### src/rtl/tenkey_scan.sv
// Ten-key front-end: synchronises, debounces and de-duplicates raw key lines into one-hot strobes.
// Define TENKEY_AUTOREPEAT_EN to add periodic repeat strobes while a key stays held.
module tenkey_scan #(
   parameter int DEBOUNCE_CYCLES = 4,
   parameter int REPEAT_CYCLES   = 16
) (
   input  logic       clk,
   input  logic       rst_n,
   input  logic [9:0] sw,
   output logic [9:0] tenkey,
   output logic [3:0] key_code,
   output logic       busy,
   output logic       multi_err
);

   typedef enum logic [1:0] {IDLE, DEBOUNCE, PRESSED, RELEASE} state_t;

   localparam logic [7:0] DB_LAST = 8'(DEBOUNCE_CYCLES - 1);

   if (DEBOUNCE_CYCLES < 2 || DEBOUNCE_CYCLES > 255 ||
       REPEAT_CYCLES < 2 || REPEAT_CYCLES > 65535) begin : g_bad_param
      $error("tenkey_scan: parameter out of legal range");
   end

   state_t     state, state_next;
   logic [9:0] s1, s2, cand, cand_next, tenkey_next;
   logic [7:0] cnt, cnt_next;
   logic [3:0] key_code_next;
   logic       one_hot, multi_hot;

   function automatic logic [3:0] encode(input logic [9:0] v);
      logic [3:0] code;
      code = 4'd0;
      for (int i = 0; i < 10; i++) begin
         if (v[i]) code = 4'(i);
      end
      return code;
   endfunction

   // Clearing the lowest set bit leaves something only if two or more bits were set.
   assign multi_hot = (s2 & (s2 - 10'd1)) != 10'd0;
   assign one_hot   = (s2 != 10'd0) && !multi_hot;

   always_ff @(posedge clk or negedge rst_n) begin
      if (!rst_n) begin
         s1 <= '0;
         s2 <= '0;
      end else begin
         s1 <= sw;
         s2 <= s1;
      end
   end

   always_ff @(posedge clk or negedge rst_n) begin
      if (!rst_n) state <= IDLE;
      else        state <= state_next;
   end

   always_comb begin
      state_next = state;
      case (state)
         IDLE:     if (one_hot) state_next = DEBOUNCE;
         DEBOUNCE: begin
            if (s2 != cand)          state_next = IDLE;
            else if (cnt == DB_LAST) state_next = PRESSED;
         end
         PRESSED:  if (s2 == 10'd0) state_next = RELEASE;
         RELEASE: begin
            if (s2 != 10'd0)         state_next = PRESSED;
            else if (cnt == DB_LAST) state_next = IDLE;
         end
         default:  state_next = IDLE;
      endcase
   end

`ifdef TENKEY_AUTOREPEAT_EN
   localparam logic [15:0] REP_LAST = 16'(REPEAT_CYCLES - 1);
   logic [15:0] rep, rep_next;
`endif

   always_comb begin
      cand_next     = cand;
      tenkey_next   = '0;
      key_code_next = key_code;
      cnt_next      = cnt;
      if (state_next != state) begin
         cnt_next = (state_next == DEBOUNCE || state_next == RELEASE) ? 8'd1 : 8'd0;
      end else if (state == DEBOUNCE || state == RELEASE) begin
         cnt_next = (cnt == 8'hFF) ? cnt : cnt + 8'd1;
      end
      if (state == IDLE && one_hot) cand_next = s2;
      if (state == DEBOUNCE && s2 == cand && cnt == DB_LAST) begin
         tenkey_next   = cand;
         key_code_next = encode(cand);
      end
`ifdef TENKEY_AUTOREPEAT_EN
      // Only a steady hold of the accepted key advances the repeat timer.
      rep_next = '0;
      if (state == PRESSED && s2 == cand) begin
         if (rep == REP_LAST) tenkey_next = cand;
         else                 rep_next    = rep + 16'd1;
      end
`endif
   end

   always_ff @(posedge clk or negedge rst_n) begin
      if (!rst_n) begin
         cand      <= '0;
         cnt       <= '0;
         tenkey    <= '0;
         key_code  <= 4'hF;
         busy      <= 1'b0;
         multi_err <= 1'b0;
`ifdef TENKEY_AUTOREPEAT_EN
         rep       <= '0;
`endif
      end else begin
         cand      <= cand_next;
         cnt       <= cnt_next;
         tenkey    <= tenkey_next;
         key_code  <= key_code_next;
         busy      <= (state_next != IDLE);
         multi_err <= (state == IDLE) && multi_hot;
`ifdef TENKEY_AUTOREPEAT_EN
         rep       <= rep_next;
`endif
      end
   end

endmodule

### config.mk
export PLATFORM = asap7
export DESIGN_NAME = tenkey_scan
export DESIGN_NICKNAME = d
export VERILOG_FILES = /design/src/rtl/tenkey_scan.sv
export SDC_FILE = /design/constraint.sdc
export NUM_CORES = 1
export LEC_CHECK = 0
export BUFFER_PORTS_ARGS = -buffer_cell BUFx4_ASAP7_75t_R
export CAP_MARGIN = 20
export CORE_AREA = 1 1 11 11.2
export CORNER = TC
export DETAILED_ROUTE_END_ITERATION = 10
export DIE_AREA = 0 0 12 12.2
export GPL_TIMING_DRIVEN = 0
export PLACE_DENSITY = 0.61
export REMOVE_ABC_BUFFERS = 1
export SETUP_SLACK_MARGIN = 20.0
export SYNTH_ARGS = -nofsm -noshare
export SYNTH_HDL_FRONTEND = slang
export SYNTH_SLANG_ARGS = --single-unit
### constraint.sdc
# times in ps, capacitances in fF
create_clock -name clk -period 442 [get_ports clk]
set_input_delay 44.2 -clock clk [delete_from_list [all_inputs] [get_ports clk]]
set_output_delay 44.2 -clock clk [all_outputs]
set_load 0.5 [all_outputs]
==> flow_metrics.env, run 1 <==
export IMPL_track_usage_pct=5.32
export IMPL_synthCells=252
export IMPL_seq_power_share_pct=49.7
export IMPL_antenna_cells=0
export IMPL_p_total_mw=0.264
export IMPL_netlist_area_um2=39.1
export IMPL_fin_ws_ps=64.6
export IMPL_synth_area_leader_cell="DFFASRHQNx1"
export IMPL_ys_seq_elements=56
export IMPL_hp_class="in -> async"
export IMPL_m3_length_um=307
export IMPL_route_detailed_drc=0
export IMPL_grt_util_m4_pct=2.03
export IMPL_clockPowerShare_pct=26.0
export IMPL_drt_m2_wl_um=241
export IMPL_path_class="reg -> reg"
export IMPL_first_pass_iters=4
export IMPL_max_cap_violations=0
export IMPL_ys_warn_count=1
export IMPL_ys_seq_area_share_pct=54.3
export IMPL_clock_skew_final_ps=6.21
export IMPL_relSlewSlack_pct=55.4
export IMPL_routed_wl_um=605
export IMPL_pre_cts_slack_ps=41.2
export IMPL_finalInstanceArea_um2=48.0
export IMPL_hold_viol_final=0
export IMPL_fin_nets=368
export IMPL_fp_dieH_um=12.2
export IMPL_cts_tree="done"
export IMPL_use_m3_pct=10.6
export IMPL_vdd_drop_max_v=0.00157
export IMPL_path_max_fanout=23
export IMPL_tns_ps=0
export IMPL_place_area_um2=45.8
export IMPL_required_ps=486
export IMPL_slowest_delay_ps=99
export IMPL_clkTransAtPathRegs_ps=47
export IMPL_die_x_um=12
export IMPL_grt_overflow=0
export IMPL_cts_made_buffers=5
export IMPL_post_synth_top_count_cell="DFFASRHQNx1"
export IMPL_ctsHtreeMaxLevel=2
export IMPL_p_switching_mw=0.0906
export IMPL_layout_min_cycle_time_ps=377
export IMPL_synthTopCellsByArea="DFFASRHQNx1 (54%), INVx1 (5.6%), NAND2x1 (4.7%), OA21x2 (3.7%), AND3x1 (3.6%)"
export IMPL_clk_latency_ps=59
export IMPL_path_cells="AND4x2, OA211x2, AOI21x1, OR5x2, AND2x2, AND3x1, INVx2"
export IMPL_cp_arrival_ps=421
export IMPL_p_int_mw=0.174
export IMPL_grt_pass1_wl_um=1030
export IMPL_wl_per_cell_um=1.40
export IMPL_dieArea_um2=146
export IMPL_vias=2408
export IMPL_fin_util_pct=48.3
export IMPL_final_cells=431
export IMPL_leakagePower_nw=32.3
export IMPL_coreArea_um2=99.3
export IMPL_clock_sinks=56
export IMPL_crit_path_end_kind="register"
export IMPL_synthTopCellsByCount="DFFASRHQNx1 (56), INVx1 (50), NAND2x1 (21), AND3x1 (16), OA21x2 (14)"
export IMPL_critPathSlowestCell="OR5x2"
export IMPL_rsz0062_at_grt="no"
export IMPL_cts_buffer_depth=2
export IMPL_gp_congestion=0.545
export IMPL_pwr_share_comb_pct=24.3
export IMPL_synth_ff_type="DFFASRHQNx1"
export IMPL_tightest_slew_ps=143
export IMPL_dr_wl_m4_um=43
export IMPL_avgSynthCellArea_um2=0.155
export IMPL_area_growth_pct=22.8
export IMPL_grt_pass1_vias=2252
export IMPL_max_freq_mhz=2650
export IMPL_p_sw_share_pct=34.3
export IMPL_nFillCells=530
export IMPL_place_hpwl_um=436
export IMPL_synth_cell_type_count=38
export IMPL_async_reset_ff_share_pct=100
export IMPL_cp_start_kind="register"
export IMPL_power_density_nw_per_um2=5510
export IMPL_hold_slack_ps=1.99
export IMPL_outcome="completed"
export IMPL_place_inst=403
export IMPL_grt_m2_usage_pct=12.0
export IMPL_busiest_layer="M2"
export IMPL_cts_root_buf="BUFx2"
export IMPL_avgViaCountPerCell=5.59
export IMPL_slew_violations=0
export IMPL_post_cts_repair_setup_buffers=0
export IMPL_setup_viol=0
export IMPL_numPortBuffers=27
export IMPL_yosys_area_top_type_share_pct=54.3
export IMPL_start_util_pct=39.4
export IMPL_io_pins=28
export IMPL_first_iter_violations=32
export IMPL_num_rows=37
export IMPL_ant_nets=0
export IMPL_drive_gt1_share_pct=30.3
export IMPL_grt_max_degree=57
export IMPL_finalCritPeriodShare_pct=85.4
-- logic make-up after synthesis --
group           synth area share, %
compound gates                 14.0
fa+ha+maj                     0.336
buf+inv                        7.31
simple gates                   20.7
flops                          54.3
other cells                   0.112
xor+xnor                       3.32
-- routing by layer --
metal  part of all wire [%]  vias to the layer above
M7                        0                        -
M6                        0                        0
M5                      2.0                        0
M4                      7.1                       11
M3                       51                       83
M2                       40                     1337
M1                        -                      977
-- repair_timing --
| action | in CTS | in global routing |
|---|---|---|
| endpoints found under the hold margin | 10 | 0 |
| setup endpoints to repair | 0 | 2 |
| hold buffers | 20 | 0 |
| gates resized for setup | 0 | 1 |
-- path summary, 6_finish.rpt --
| kind | from | end | depth (start not counted) | slack [ps] |
|---|---|---|---|---|
| setup / recovery | s2[2] | busy | 7 | 65 |
| hold / removal | rst_n | cnt[3] | 1 | 2 |
| setup reg to reg | s2[2] | busy | 7 | 65 |
| hold reg to reg | s1[9] | s2[9] | 1 | 39 |
| max in group asynchronous | rst_n | key_code[3] | 1 | 373 |
| min in group clk | sw[2] | s1[2] | 3 | 17 |
-- registers in the layout, indices dropped and copies added (netlist names) --
register	flops
s2	10
state	2
multi_err	1
s1	10
key_code	4
tenkey	10
cand	10
cnt	8
busy	1
-- cell usage in the layout, fill, tap and decap left out, drive strengths merged --
master / synthesis / layout
NOR2: 12 / 12
OR5: 3 / 3
AND2: 8 / 8
BUF: 5 / 54
OR2: 4 / 4
AO222: 2 / 2
OA33: 1 / 1
MAJ: 1 / 1
AO221: 4 / 4
AO211: 1 / 1
AND4: 8 / 8
INV: 51 / 52
AO22: 3 / 3
NAND3: 2 / 2
DFFASRHQN: 56 / 56
AND3: 18 / 18
TIEHI: 1 / 56
OAI21: 1 / 1
AO31: 1 / 1
XNOR2: 1 / 1
AOI21: 4 / 4
OA21: 14 / 14
AO21: 10 / 10
NAND2: 21 / 21
NOR3: 2 / 2
XOR2: 7 / 7
AOI22: 1 / 1
OR4: 2 / 2
OR3: 4 / 4
OA211: 4 / 4
-- critical path: cells and delay by family, from the launching register on --
| family | cells | cell delay [ps] |
|---|---|---|
| compound gates | 2 | 44 |
| simple gates | 4 | 224 |
| buf+inv | 1 | 8 |
| flops | 1 | 83 |
-- power groups by stage --
| stage | logic (mW) | clock network [mW] | registers (mW) |
|---|---|---|---|
| 6_report | 0.0642 | 0.0687 | 0.131 |
| 4_1_cts | 0.0639 | 0.0713 | 0.131 |
| 2_1_floorplan | 0.0516 | 0 | 0.132 |
| 3_5_place_dp | 0.0609 | 0 | 0.136 |
| 3_3_place_gp | 0.0605 | 0 | 0.135 |
| 5_1_grt | 0.0675 | 0.0748 | 0.133 |
-- area by class of cell --
type | instances | area [um2] | share of cell area (%)
Sequential cell | 56 | 21.2 | 44.2
Inverter | 51 | 2.25 | 4.68
Clock inverter | 1 | 0.0729 | 0.152
Tie cell | 56 | 2.45 | 5.10
Tap cell | 74 | 2.16 | 4.50
Clock buffer | 7 | 0.642 | 1.34
Multi-Input combinational cell | 139 | 15.0 | 31.2
Timing Repair Buffer | 47 | 4.21 | 8.78
No activity file was read; power rests on OpenSTA's default activity.
==> run 2: changes to the inputs <==
- BUFFER_PORTS_ARGS: -buffer_cell BUFx4_ASAP7_75t_R -> not set
- DONT_BUFFER_PORTS: not set -> 1
- PLACE_DENSITY: 0.61 -> 0.58
==> run 2 against run 1 <==
  * Routed wire length rose by 0.33%
  * Die area unchanged
  * Critical path depth did not move
  * Setup slack worse by 0.56 ps
  * Register-to-register slack is essentially flat
  * Flip-flop and latch count unchanged
  * Largest power group unchanged
  * Sequential share of layout area increased by 2.1 points
==> flow_metrics.env, run 2 (synthesis results as in run 1) <==
export IMPL_outcome="completed"
export IMPL_cts_buffer_depth=2
export IMPL_fp_dieH_um=12.2
export IMPL_wl_per_cell_um=1.47
export IMPL_max_cap_violations=0
export IMPL_ctsHtreeMaxLevel=2
export IMPL_post_cts_repair_setup_buffers=0
export IMPL_rsz0062_at_grt="no"
export IMPL_clockPowerShare_pct=23.1
export IMPL_path_cells="AND4x2, OA211x2, AOI21x1, OR5x2, AND2x2, NOR2x1, AO21x2"
export IMPL_path_max_fanout=23
export IMPL_start_util_pct=39.4
export IMPL_ant_nets=0
export IMPL_tns_ps=0
export IMPL_gp_congestion=0.552
export IMPL_clk_latency_ps=60
export IMPL_crit_family="simple AND/OR/NAND/NOR gates"
export IMPL_cp_arrival_ps=420
export IMPL_critPathSlowestCell="OR5x2"
export IMPL_grt_pass1_vias=2297
export IMPL_dr_wl_m4_um=40
export IMPL_clock_skew_final_ps=7.38
export IMPL_layout_common_cells="DFFASRHQNx1 (56), TIEHIx1 (56), INVx1 (50)"
export IMPL_route_detailed_drc=0
export IMPL_nFillCells=538
export IMPL_antenna_cells=0
export IMPL_path_class="reg -> reg"
export IMPL_place_inst=376
export IMPL_clkTransAtPathRegs_ps=48
export IMPL_die_x_um=12
export IMPL_slowest_delay_ps=99
export IMPL_vias=2407
export IMPL_slew_violations=0
export IMPL_seq_power_share_pct=52.0
export IMPL_p_sw_share_pct=35.8
export IMPL_finalCritPeriodShare_pct=85.5
export IMPL_relSlewSlack_pct=22.1
export IMPL_grt_overflow=0
export IMPL_io_pins=28
export IMPL_grt_pass1_wl_um=1050
export IMPL_required_ps=484
export IMPL_cts_tree="done"
export IMPL_num_rows=37
export IMPL_tightest_slew_ps=249
export IMPL_crit_path_end_kind="register"
export IMPL_fin_nets=352
export IMPL_grt_max_degree=57
export IMPL_hold_viol_final=0
export IMPL_numPortBuffers=0
export IMPL_setup_viol=0
export IMPL_multi_input_area_um2=15.0
export IMPL_max_freq_mhz=2650
export IMPL_vdd_drop_max_v=0.00198
export IMPL_first_pass_iters=3
export IMPL_cp_start_kind="register"
export IMPL_drt_m2_wl_um=246
export IMPL_seq_area_um2=21.2
export IMPL_layout_min_cycle_time_ps=378
export IMPL_power_density_nw_per_um2=5510
export IMPL_p_int_mw=0.162
export IMPL_routed_wl_um=607
export IMPL_cts_made_buffers=5
export IMPL_area_growth_pct=17.2
export IMPL_p_switching_mw=0.0905
export IMPL_hp_class="in -> reg"
export IMPL_m3_length_um=307
export IMPL_clock_sinks=56
export IMPL_leakagePower_nw=27.7
export IMPL_final_cells=414
export IMPL_place_hpwl_um=431
export IMPL_avgViaCountPerCell=5.81
export IMPL_track_usage_pct=5.42
export IMPL_first_iter_violations=61
export IMPL_topRoutingLayerUsed="M5"
export IMPL_dieArea_um2=146
export IMPL_pwr_share_comb_pct=25.0
export IMPL_critPathBufInv=0
export IMPL_drive_gt1_share_pct=26.8
export IMPL_coreArea_um2=99.3
export IMPL_cts_root_buf="BUFx2"
run 2: worst paths after layout:
path                       slack (ps)  start           to  depth (start not counted)
min reg2reg                        37  s1[9]        s2[9]                          1
min in group asynchronous          25  rst_n        s1[0]                          1
max in group asynchronous         311  rst_n  key_code[0]                          1
max                                64  s2[1]       cnt[7]                          7
max reg2reg                        64  s2[1]       cnt[7]                          7
min                                 9  sw[4]        s1[4]                          3
run 2: metal layers:
layer  vias up  global-route usage (%)
M4          12                    2.00
M6           0                       0
M2        1372                    11.5
M1         944                       -
M3          79                    11.4
M5           0                    1.57
M7           -                       0
run 2: cell type report:
class                      instances  area share (%)
sequential                        56            46.3
multi-input combinational        139            32.7
tie                               56            5.35
timing repair buffer              31            4.93
inverter                          51            4.90
tap                               74            4.71
clock buffer                       5           0.795
clock inverter                     2           0.318
run 2: power by group through the flow:
stage               Sequential, mW  Combinational (mW)  Clock [mW]
global placement             0.135              0.0553           0
CTS                          0.131              0.0631      0.0603
detailed placement           0.135              0.0556           0
floorplan                    0.132              0.0516           0
global route                 0.133              0.0667      0.0645
finish                       0.131              0.0631      0.0583
run 2: repair_timing:
action                     in CTS  in global routing
gates resized for setup         0                  1
hold endpoints to repair       66                  0
hold buffers                   31                  0
setup endpoints to repair       0                  2
run 2: per-stage QoR:
step	utilization [%]	power, mW	hold WS (ps)	cell area, um2	setup slack [ps]
final	46.2	0.253	8.72	45.8	64.1
after global routing	46.2	0.264	2.33	45.8	52.8
after CTS	46.2	0.255	5.70	45.8	28.9
after detailed placement	43.4	0.191	24.2	43.0	40.5
after global placement	43.4	0.191	24.5	43.0	41.1
after floorplan	-	0.184	17.5	40.9	68.2
run 2: worst register-to-register path, stage by stage (launching register included):
cell and delay [ps]:
DFFASRHQNx1 84, AND4x2 54, OA211x2 32, AOI21x1 12
OR5x2 99, AND2x2 50, NOR2x1 13, AO21x2 17
==> run 3: changes to the inputs <==
- MAX_ROUTING_LAYER: not set -> M5
- SLEW_MARGIN: not set -> 15
==> run 3 against run 2 <==
  * Register-to-register slack hardly changed
  * Sequential power hardly changed
  * First-iteration DRC count stayed put
  * Design area stayed put
  * Global-route usage is 1.6 points higher
  * Cell count stayed put
  * Power hardly changed
  * Critical endpoint unchanged
  * Largest power group unchanged
==> flow_metrics.env, run 3 (synthesis results as in run 1) <==
export IMPL_hold_slack_ps=8.52
export IMPL_layout_min_cycle_time_ps=378
export IMPL_cp_arrival_ps=421
export IMPL_vdd_drop_max_v=0.00198
export IMPL_drive_gt1_share_pct=26.8
export IMPL_m3_length_um=305
export IMPL_gp_congestion=0.595
export IMPL_grt_max_degree=57
export IMPL_hp_class="in -> reg"
export IMPL_fp_dieH_um=12.2
export IMPL_ctsHtreeMaxLevel=2
export IMPL_cts_made_buffers=5
export IMPL_rsz0062_at_grt="no"
export IMPL_max_cap_violations=0
export IMPL_avgViaCountPerCell=5.74
export IMPL_dr_wl_m4_um=41
export IMPL_antenna_cells=0
export IMPL_cts_buffer_depth=2
export IMPL_clock_skew_final_ps=7.48
export IMPL_place_inst=376
export IMPL_grt_overflow=0
export IMPL_multi_input_area_um2=15.0
export IMPL_clkTransAtPathRegs_ps=49
export IMPL_path_class="reg -> reg"
export IMPL_cts_tree="done"
export IMPL_final_cells=414
export IMPL_nFillCells=538
export IMPL_seq_area_um2=21.2
export IMPL_crit_path_end_kind="register"
export IMPL_layout_common_cells="DFFASRHQNx1 (56), TIEHIx1 (56), INVx1 (50)"
export IMPL_track_usage_pct=7.07
export IMPL_area_growth_pct=17.2
export IMPL_cp_start_kind="register"
export IMPL_crit_family="simple AND/OR/NAND/NOR gates"
export IMPL_power_density_nw_per_um2=5510
export IMPL_clk_latency_ps=60
export IMPL_leakagePower_nw=27.7
export IMPL_first_iter_violations=61
export IMPL_vias=2377
export IMPL_slew_violations=0
export IMPL_topRoutingLayerUsed="M5"
export IMPL_io_pins=28
export IMPL_path_cells="AND4x2, OA211x2, AOI21x1, OR5x2, AND2x2, NOR2x1, AO21x2"
export IMPL_first_pass_iters=3
export IMPL_slowest_delay_ps=99
export IMPL_route_detailed_drc=0
export IMPL_die_x_um=12
export IMPL_finalCritPeriodShare_pct=85.6
export IMPL_fin_nets=352
export IMPL_relSlewSlack_pct=22.6
export IMPL_start_util_pct=39.4
export IMPL_outcome="completed"
export IMPL_place_hpwl_um=431
export IMPL_coreArea_um2=99.3
export IMPL_tns_ps=0
export IMPL_num_rows=37
export IMPL_critPathSlowestCell="OR5x2"
export IMPL_routed_wl_um=603
export IMPL_clock_sinks=56
export IMPL_wl_per_cell_um=1.46
export IMPL_r2r_slack_ps=64
export IMPL_numPortBuffers=0
export IMPL_path_max_fanout=23
export IMPL_grt_pass1_wl_um=1040
export IMPL_hold_viol_final=0
export IMPL_setup_viol=0
export IMPL_dieArea_um2=146
export IMPL_grt_pass1_vias=2301
export IMPL_drt_m2_wl_um=243
export IMPL_max_freq_mhz=2640
export IMPL_tightest_slew_ps=248
export IMPL_cts_root_buf="BUFx2"
export IMPL_critPathBufInv=0
export IMPL_required_ps=484
export IMPL_ant_nets=0
export IMPL_post_cts_repair_setup_buffers=0
-- run 3: cell counts in the layout (fill, tap and decap cells not counted) --
No cell type changed its count.
-- run 3: tightest hold or removal path: cells and delay by family --
| kind | cells | cell delay (ps) |
|---|---|---|
| buffers and inverters | 3 | 49 |
-- run 3: repair_timing --
action,CTS,global route
endpoints found under the hold margin,66,0
setup endpoints to repair,0,2
gates resized for setup,0,1
hold buffers,31,0
-- run 3: power by group --
part | total [mW] | leakage (nW) | switching (mW) | internal [mW]
clock | 0.0584 | 0.495 | 0.0447 | 0.0136
sequential | 0.131 | 8.99 | 0.0161 | 0.115
combinational | 0.0630 | 18.2 | 0.0297 | 0.0333
-- run 3: per-layer routing --
metal,GRT usage [%],up-vias
M4,1.92,12
M7,-,-
M5,1.55,0
M2,11.6,1333
M6,-,0
M3,11.4,88
M1,-,944
-- run 3: final timing paths --
path	end	startpoint	cells after the start
worst max-delay path	cnt[7]	s2[1]	7
worst min-delay path	s1[4]	sw[4]	3
worst max register to register	cnt[7]	s2[1]	7
worst min register to register	s2[9]	s1[9]	1
max in group asynchronous	key_code[0]	rst_n	1
min in group asynchronous	s1[0]	rst_n	1
-- run 3: cell type report --
type	count	area share, %
Tap cell	74	4.71
Tie cell	56	5.35
Clock inverter	2	0.318
Inverter	51	4.90
Sequential cell	56	46.3
Clock buffer	5	0.795
Multi-Input combinational cell	139	32.7
Timing Repair Buffer	31	4.93
-- run 3: per-stage QoR --
step                      area (um2)  util (%)  setup WS [ps]  total power [mW]
after floorplan                 40.9         -           68.2             0.184
after CTS                       45.8      46.2           28.8             0.255
after detailed placement        43.0      43.4           40.4             0.191
after global routing            45.8      46.2           52.5             0.264
after global placement          43.0      43.4           41.0             0.191
final                           45.8      46.2           63.9             0.253
